**src/rtl/grey_pkg.sv**
```systemverilog
// Shared types, constants and grant helper for the grey_arb arbiter/sequencer.
package grey_pkg;

    localparam int unsigned SEQ_W     = 8;
    localparam int unsigned WIDTH_DEF = 8;

    typedef enum logic [1:0] {
        IDLE = 2'd0,
        CONV = 2'd1,
        HOLD = 2'd2
    } state_e;

    localparam logic REQ0 = 1'b0;
    localparam logic REQ1 = 1'b1;

    // Round-robin pick: under contention the requester that did not win last time goes.
    function automatic logic pick_grant(input logic v0, input logic v1, input logic last);
        logic g;
        if (v0 && v1) begin
            g = ~last;
        end else if (v1) begin
            g = REQ1;
        end else begin
            g = REQ0;
        end
        return g;
    endfunction

endpackage

```
**src/rtl/grey_conv.sv**
```systemverilog
// Purely combinational binary-to-Gray converter; the MSB passes through.
module grey_conv #(
    parameter int unsigned WIDTH = 8
) (
    input  logic [WIDTH-1:0] bin_i,
    output logic [WIDTH-1:0] grey_o
);

    assign grey_o = bin_i ^ (bin_i >> 1);

endmodule

```
**src/rtl/grey_arb.sv**
```systemverilog
// Two-requester round-robin arbiter feeding one shared Gray converter, with a
// held, sequence-numbered result on a valid/ready output.
module grey_arb
    import grey_pkg::*;
#(
    parameter int unsigned WIDTH = WIDTH_DEF
) (
    input  logic             clk,
    input  logic             rst_n,
    input  logic             req0_valid,
    input  logic [WIDTH-1:0] req0_data,
    output logic             req0_ready,
    input  logic             req1_valid,
    input  logic [WIDTH-1:0] req1_data,
    output logic             req1_ready,
    output logic             out_valid,
    output logic [WIDTH-1:0] out_grey,
    output logic             out_id,
    output logic [SEQ_W-1:0] out_seq,
    input  logic             out_ready,
    output logic             busy
);

    state_e             state_q, state_d;
    logic               last_grant_q, last_grant_d;
    logic [WIDTH-1:0]   cap_data_q, cap_data_d;
    logic               cap_id_q, cap_id_d;
    logic               out_valid_q, out_valid_d;
    logic [WIDTH-1:0]   out_grey_q, out_grey_d;
    logic               out_id_q, out_id_d;
    logic [SEQ_W-1:0]   out_seq_q, out_seq_d;
    logic               busy_q, busy_d;

    logic               grant_c;
    logic               accept_c;
    logic [WIDTH-1:0]   grey_c;

    // Single shared converter between the capture register and the output register.
    grey_conv #(
        .WIDTH (WIDTH)
    ) u_conv (
        .bin_i  (cap_data_q),
        .grey_o (grey_c)
    );

    // Grant choice and combinational ready; only ever one ready, only in IDLE.
    always_comb begin
        grant_c    = pick_grant(req0_valid, req1_valid, last_grant_q);
        req0_ready = (state_q == IDLE) && req0_valid && (grant_c == REQ0);
        req1_ready = (state_q == IDLE) && req1_valid && (grant_c == REQ1);
        accept_c   = req0_ready || req1_ready;
    end

    // Next-state and register-update logic for the FSM and its datapath.
    always_comb begin
        state_d      = state_q;
        last_grant_d = last_grant_q;
        cap_data_d   = cap_data_q;
        cap_id_d     = cap_id_q;
        out_valid_d  = out_valid_q;
        out_grey_d   = out_grey_q;
        out_id_d     = out_id_q;
        out_seq_d    = out_seq_q;

        case (state_q)
            IDLE: begin
                if (accept_c) begin
                    cap_data_d   = (grant_c == REQ1) ? req1_data : req0_data;
                    cap_id_d     = grant_c;
                    last_grant_d = grant_c;
                    state_d      = CONV;
                end
            end
            CONV: begin
                out_grey_d  = grey_c;
                out_id_d    = cap_id_q;
                out_valid_d = 1'b1;
                state_d     = HOLD;
            end
            HOLD: begin
                if (out_ready) begin
                    out_valid_d = 1'b0;
                    out_seq_d   = out_seq_q + SEQ_W'(1);
                    state_d     = IDLE;
                end
            end
            default: begin
                state_d = IDLE;
            end
        endcase

        busy_d = (state_d != IDLE);
    end

    // State and datapath registers with asynchronous active-low reset.
    always_ff @(posedge clk or negedge rst_n) begin
        if (!rst_n) begin
            state_q      <= IDLE;
            last_grant_q <= REQ1;
            cap_data_q   <= '0;
            cap_id_q     <= REQ0;
            out_valid_q  <= 1'b0;
            out_grey_q   <= '0;
            out_id_q     <= REQ0;
            out_seq_q    <= '0;
            busy_q       <= 1'b0;
        end else begin
            state_q      <= state_d;
            last_grant_q <= last_grant_d;
            cap_data_q   <= cap_data_d;
            cap_id_q     <= cap_id_d;
            out_valid_q  <= out_valid_d;
            out_grey_q   <= out_grey_d;
            out_id_q     <= out_id_d;
            out_seq_q    <= out_seq_d;
            busy_q       <= busy_d;
        end
    end

    assign out_valid = out_valid_q;
    assign out_grey  = out_grey_q;
    assign out_id    = out_id_q;
    assign out_seq   = out_seq_q;
    assign busy      = busy_q;

endmodule

```
**config.mk**
```make
export PLATFORM = asap7
export DESIGN_NAME = grey_arb
export DESIGN_NICKNAME = d
export VERILOG_FILES = /design/src/rtl/grey_pkg.sv /design/src/rtl/grey_conv.sv /design/src/rtl/grey_arb.sv
export SDC_FILE = /design/constraint.sdc
export NUM_CORES = 1
export LEC_CHECK = 0
export ABC_CLOCK_PERIOD_IN_PS = 390
export BUFFER_PORTS_ARGS = -buffer_cell BUFx2_ASAP7_75t_R
export CAP_MARGIN = 10
export CORE_MARGIN = 1.2
export CORE_UTILIZATION = 54
export CORNER = WC
export DETAILED_ROUTE_END_ITERATION = 7
export PLACE_DENSITY = 0.81
export SETUP_SLACK_MARGIN = 40.0
export SLEW_MARGIN = 25
export SYNTH_ARGS = -nofsm -noshare
export SYNTH_HDL_FRONTEND = slang
export SYNTH_HIERARCHICAL = 1
export SYNTH_MINIMUM_KEEP_SIZE = 0
export SYNTH_SLANG_ARGS = --single-unit
```
**constraint.sdc**
```tcl
# times in ps, capacitances in fF
create_clock -name clk -period 390 [get_ports clk]
set_input_delay 39 -clock clk [delete_from_list [all_inputs] [get_ports clk]]
set_output_delay 39 -clock clk [all_outputs]
set_load 1 [all_outputs]
```
==> impl_metrics.tcl, run 1 <==
set metrics [dict create \
    powerDensity_mw_per_mm2 14010 \
    ys_ff_latch 31 \
    cp-startpoint "state_q[1]" \
    finalInstanceArea_um2 30.72 \
    ant_nets 0 \
    die_w_um 8.852 \
    vias_per_cell 5.583 \
    drc 0 \
    seq_area_frac_synth_pct 52.27 \
    min_period_over_period_pct 91.85 \
    synthArstFlopShare_pct 100.0 \
    die_h_um 8.852 \
    cts_made_buffers 5 \
    clock_tree.buffer_depth 2 \
    outcome "finished, final reports clean" \
    hold_violations 0 \
    slew_violations 0 \
    fmax_mhz 2792 \
    grt_overflow 0 \
    post-dp-hpwl_um 333.2 \
    synth_flop_cell "DFFASRHQNx1" \
    syn_inst 152 \
    path_class "register to register" \
    arrival_ps 406 \
    drt_wl_total_um 436 \
    critPathRequiredTime_ps 438 \
    maxCapViolations 0 \
    netlist_area_um2 22.48 \
    synth-compound-area-share_pct 16.15 \
    clock-skew-final_ps 8.989 \
    grtUsageTotal_pct 7.378 \
    grt_max_degree 28 \
    synth_top_area_share_pct 52.27 \
    num_rows 23 \
    placed_cell_area_um2 28.42 \
    ys.warnings.count 33 \
    end_kind "register" \
    placed_cells 273 \
    rsz0062_at_grt "yes" \
    cp_slowest_stage_delay_ps 111 \
    drive_above_1_share_pct 41.37 \
    slew_headroom_pct 43.91 \
    num_vias 1647 \
    area_delta_synth_final_pct 36.64 \
    synth_comb_area_leader "compound AO/OA/AOI/OAI gates" \
    yosys.area_share.xor_xnor_pct 9.079 \
    io_pins 42 \
    synth-simple-area-share_pct 14.33 \
    grt_pass1_wl_um 737 \
    synth_most_common_cell "INVx1" \
    reg2reg_from "state_q[1]" \
    cts.sinks 31 \
    path_cells "BUFx3 > OR5x1 > OR3x1 > XNOR2x2" \
    worstMarginPinSlew_ps 179.5 \
    final.min_clock_period_ps 358.2 \
    nNetsFinal 269 \
    fin_tns_setup_ps 0 \
    fin_util_pct 77.63 \
    setup_viol 0 \
    synth_largest_area_cell "DFFASRHQNx1" \
    clkLatencyLatePin_ps 76 \
    clkTransAtPathRegs_ps 50 \
    core-area_um2 39.57 \
    peakVddDrop_mv 4.975 \
    clockRootBuffer "BUFx2" \
    dieArea_um2 78.36 \
    diodes 0 \
    synth_fa_ha_area_share_pct 0 \
    route.detailed.wl_per_inst_um 1.478 \
    gp_congestion 0.5058 \
    r2r_setup_slack_ps 32 \
    start_util_pct 56.82 \
    syn_avg_cell_area_um2 0.1479 \
    synth_common_cells "INVx1, DFFASRHQNx1, AO21x1" \
    firstDrtPassIters 2 \
    cts_htree_levels 2 \
    r2r_end "out_seq[4]" \
    r2r_cells 4 \
    portBuffers 41 \
    synth_cell_types 20 \
    slowest_stage "DFFASRHQNx1" \
    start_kind "register" \
    endpoint "out_seq[4]" \
    crit_fanout 4 \
    layoutNonFillerInstCount 295 \
    synth_area_leaders "DFFASRHQNx1, AO21x1, INVx1" \
    cts_tree "done" \
    drt-initial-drc-count 32 \
    leakagePower_nw 273.6 \
    holdCritPathClass "input port to async pin" \
    grt_pass1_vias 1642 \
]
==> worst max-delay path, delay by kind of cell (launching register included) <==
| family | cells | cell delay, ps |
|---|---|---|
| and+or+nand+nor | 2 | 130 |
| xor gates and xnor gates | 1 | 46 |
| DFF | 1 | 111 |
| buffers and inverters | 1 | 43 |
==> metrics by stage <==
step	power, mW	hold slack [ps]	setup slack, ps
6_report	0.4305	6.609	31.79
5_1_grt	0.4500	6.884	16.25
4_1_cts	0.4211	7.622	34.20
3_5_place_dp	0.3570	79.18	35.60
3_3_place_gp	0.3522	78.80	45.20
2_1_floorplan	0.3055	-3.842	31.24
==> power breakdown <==
group	leakage (nW)	total (mW)	switching [mW]	internal, mW
registers	77.4	0.147	0.0158	0.131
logic	183	0.232	0.106	0.126
clock network	13.3	0.0513	0.0251	0.0262
total	274	0.431	0.147	0.284
==> how the worst min path moves through the flow <==
stage,end
after detailed placement,out_seq[0]
after global routing,out_seq[6]
after global placement,out_seq[0]
after floorplan,last_grant_q
final,out_seq[6]
after CTS,out_seq[0]
==> layout by cell type, fill, tap and decap left out, drive strengths merged, types with 7 or more instances in the layout <==
master and instances:
BUF 69, INV 36, DFFASRHQN 31, TIEHI 31, AO21 18, AND2 14, AND3 9, OA22 8
XOR2 7
==> registers in the layout (all words and copies together), names as in the netlist <==
register,count
out_valid,1
out_id,1
cap_id_q,1
state_q,2
out_seq,8
cap_data_q,8
out_grey,8
busy,1
last_grant_q,1
==> layout make-up <==
class / instances / area [µm²]
clock inverter: 1 / 0.07290
timing repair buffer: 62 / 4.768
multi-input combinational: 82 / 9.127
inverter: 34 / 1.516
tap: 46 / 1.341
clock buffer: 7 / 0.7436
sequential: 31 / 11.75
fill: 197 / 8.850
timing repair inverter: 1 / 0.04374
tie: 31 / 1.356
==> what timing repair did <==
item / in CTS / in global routing
hold endpoints to repair: 26 / 0
cloned: 0 / 1
endpoints found under the setup margin: 11 / 16
hold buffers: 2 / 0
pin swaps: 5 / 7
gates resized for setup: 5 / 4
setup buffers: 6 / 5
==> logic make-up after synthesis <==
logic type                Yosys count
AOI/OAI and AO/OA                  34
xor gates and xnor gates           12
buffers and inverters              38
DFF                                31
other                               1
and+or+nand+nor                    36
==> metal layers <==
metal | routed length (µm) | global-route usage, % | share of wire [%]
M7 | 0 | 0 | 0
M6 | 0 | 0 | 0
M5 | 22 | 2.703 | 5.0
M4 | 47 | 3.386 | 11
M3 | 215 | 15.01 | 49
M2 | 150 | 14.98 | 34
No activity file was read; power rests on OpenSTA's default activity.
==> inputs of run 2 (changes only) <==
- ABC_CLOCK_PERIOD_IN_PS: 390 -> 335
- clock period: 390 -> 335 ps (I/O delays scaled with it)
==> run 2 against run 1 <==
The flow now finishes with violations (setup timing). Core utilization rose by 5.6 points. Clock skew down 2.6 ps. Maximum frequency shrank 0.23%. Die area is the same. Critical endpoint unchanged. Critical path depth is 1 higher. Sequential power grew 17%. Clock power increased by 9.9%. Highest routed layer unchanged. Register-to-register slack worse by 56 ps. Non-clock buffer count is 16 higher. Routed wire length increased by 14%. Total power increased by 30%. Final area is 7.2% higher.
==> impl_metrics.tcl, run 2 (synthesis gave the netlist of run 1 again) <==
set metrics [dict create \
    holdWs_ps 11.98 \
    outcome "finished, violations left" \
    grt_pass1_vias 1671 \
    r2r_end "out_seq[4]" \
    holdCritPathClass "input port to async pin" \
    critPathRequiredTime_ps 387 \
    core-area_um2 39.57 \
    io_pins 42 \
    cts_tree "done" \
    clkLatencyLatePin_ps 73 \
    fin_ws_ps -24.03 \
    end_kind "register" \
    grtUsageTotal_pct 7.841 \
    nNetsFinal 285 \
    dieArea_um2 78.36 \
    cts_htree_levels 2 \
    slew_violations 0 \
    ant_nets 0 \
    multi_input_area_um2 9.244 \
    r2r_cells 5 \
    setup_viol 10 \
    clockRootBuffer "BUFx2" \
    start_util_pct 56.82 \
    leakagePower_nw 320.0 \
    route.detailed.wl_per_inst_um 1.598 \
    rsz0062_at_grt "yes" \
    hold_violations 0 \
    arrival_ps 411 \
    start_kind "register" \
    post-dp-hpwl_um 347.8 \
    grt_pass1_wl_um 772 \
    slew_headroom_pct 36.57 \
    die_h_um 8.852 \
    num_rows 23 \
    drt-initial-drc-count 21 \
    cts.sinks 31 \
    final_cell_mix "BUFx2, DFFASRHQNx1, TIEHIx1" \
    worstMarginPinSlew_ps 203.0 \
    maxCapViolations 0 \
    nFillCells 163 \
    drc 0 \
    drive_above_1_share_pct 47.17 \
    fmax_mhz 2785 \
    wl_m3_um 261 \
    r2r_setup_slack_ps -24 \
    layoutNonFillerInstCount 311 \
    firstDrtPassIters 2 \
    crit_fanout 3 \
    pre_cts_ws_ps -13.26 \
    diodes 0 \
    wl_m2_um 167 \
    clock-skew-final_ps 6.391 \
    cp-startpoint "state_q[0]" \
    total_power_mw 0.5585 \
    final_common_cell "BUFx2" \
    min_period_over_period_pct 107.2 \
    cts_made_buffers 5 \
    drt_wl_total_um 497 \
    gp_congestion 0.4944 \
    grt_overflow 0 \
    endpoint "out_seq[4]" \
    area_delta_synth_final_pct 46.44 \
    peakVddDrop_mv 6.106 \
    num_vias 1743 \
    seqCellArea_um2 11.75 \
    reg2reg_from "state_q[0]" \
    final.min_clock_period_ps 359.0 \
    vias_per_cell 5.605 \
    clkTransAtPathRegs_ps 43 \
    powerDensity_mw_per_mm2 16960 \
    violations "setup timing" \
    m4_length_um 43 \
    portBuffers 41 \
    die_w_um 8.852 \
    path_class "register to register" \
    clock_tree.buffer_depth 2 \
    grt_max_degree 32 \
    placed_cells 277 \
]
## run 2: cell count changes in the layout (fill, tap and decap cells not counted), moves of 2 or more
cell | previous run | this run
INVx2 | 0 | 3
INVx4 | 0 | 2
BUFx3 | 7 | 15
BUFx6f | 2 | 11
INVx1 | 34 | 29
## run 2: worst min path at each step
| stage | start | to | slack [ps] | cells after the start |
|---|---|---|---|---|
| 3_3_place_gp | out_ready | state_q[1] | 78 | 3 |
| 3_5_place_dp | out_ready | state_q[1] | 81 | 3 |
| 6_report | rst_n | out_seq[6] | 12 | 2 |
| 5_1_grt | req1_valid | last_grant_q | 12 | 3 |
| 2_1_floorplan | rst_n | last_grant_q | -9 | 0 |
| 4_1_cts | req1_valid | last_grant_q | 14 | 3 |
## run 2: what timing repair did
| action | CTS | global route |
|---|---|---|
| gates resized for setup | 27 | 18 |
| hold buffers | 1 | 0 |
| gates cloned | 1 | 0 |
| hold endpoints to repair | 30 | 0 |
| endpoints found under the setup margin | 21 | 35 |
| setup buffers | 14 | 10 |
| pin swaps | 13 | 10 |
## run 2: area by class of cell
type | count | area share, %
clock buffers | 8 | 2.391
inverters | 34 | 5.004
multi-input cells | 82 | 28.08
flip-flops and latches | 31 | 35.70
well taps | 46 | 4.074
tie cells | 31 | 4.119
repair buffers | 78 | 20.50
repair inverters | 1 | 0.1329
## run 2: metrics by stage
stage | cell area (µm²) | TNS (ps) | utilization [%]
2_1_floorplan | 23.94 | -50.10 | -
3_3_place_gp | 28.78 | -11.94 | 72.73
3_5_place_dp | 28.78 | -27.19 | 72.73
4_1_cts | 31.64 | -49.17 | 79.96
5_1_grt | 32.92 | -171.0 | 83.20
6_report | 32.92 | -114.6 | 83.20
## run 2: where the power goes
group | internal [mW] | switching [mW]
logic | 0.187 | 0.143
registers | 0.153 | 0.0183
clock network | 0.0297 | 0.0267
total | 0.370 | 0.188
## run 2: layer usage
metal	GRT usage [%]	part of all wire, %	vias up
M1	-	-	660
M7	0	0	-
M2	15.30	34	931
M4	2.910	8.7	29
M6	0	0	0
M5	2.261	5.0	0
M3	17.44	53	123
## run 2: critical path, cell delays in order, from the launching register on
cell and delay (ps):
DFFASRHQNx1 102, BUFx3 39, INVx3 12, OR5x1 82
OR3x1 56, XNOR2x2 46
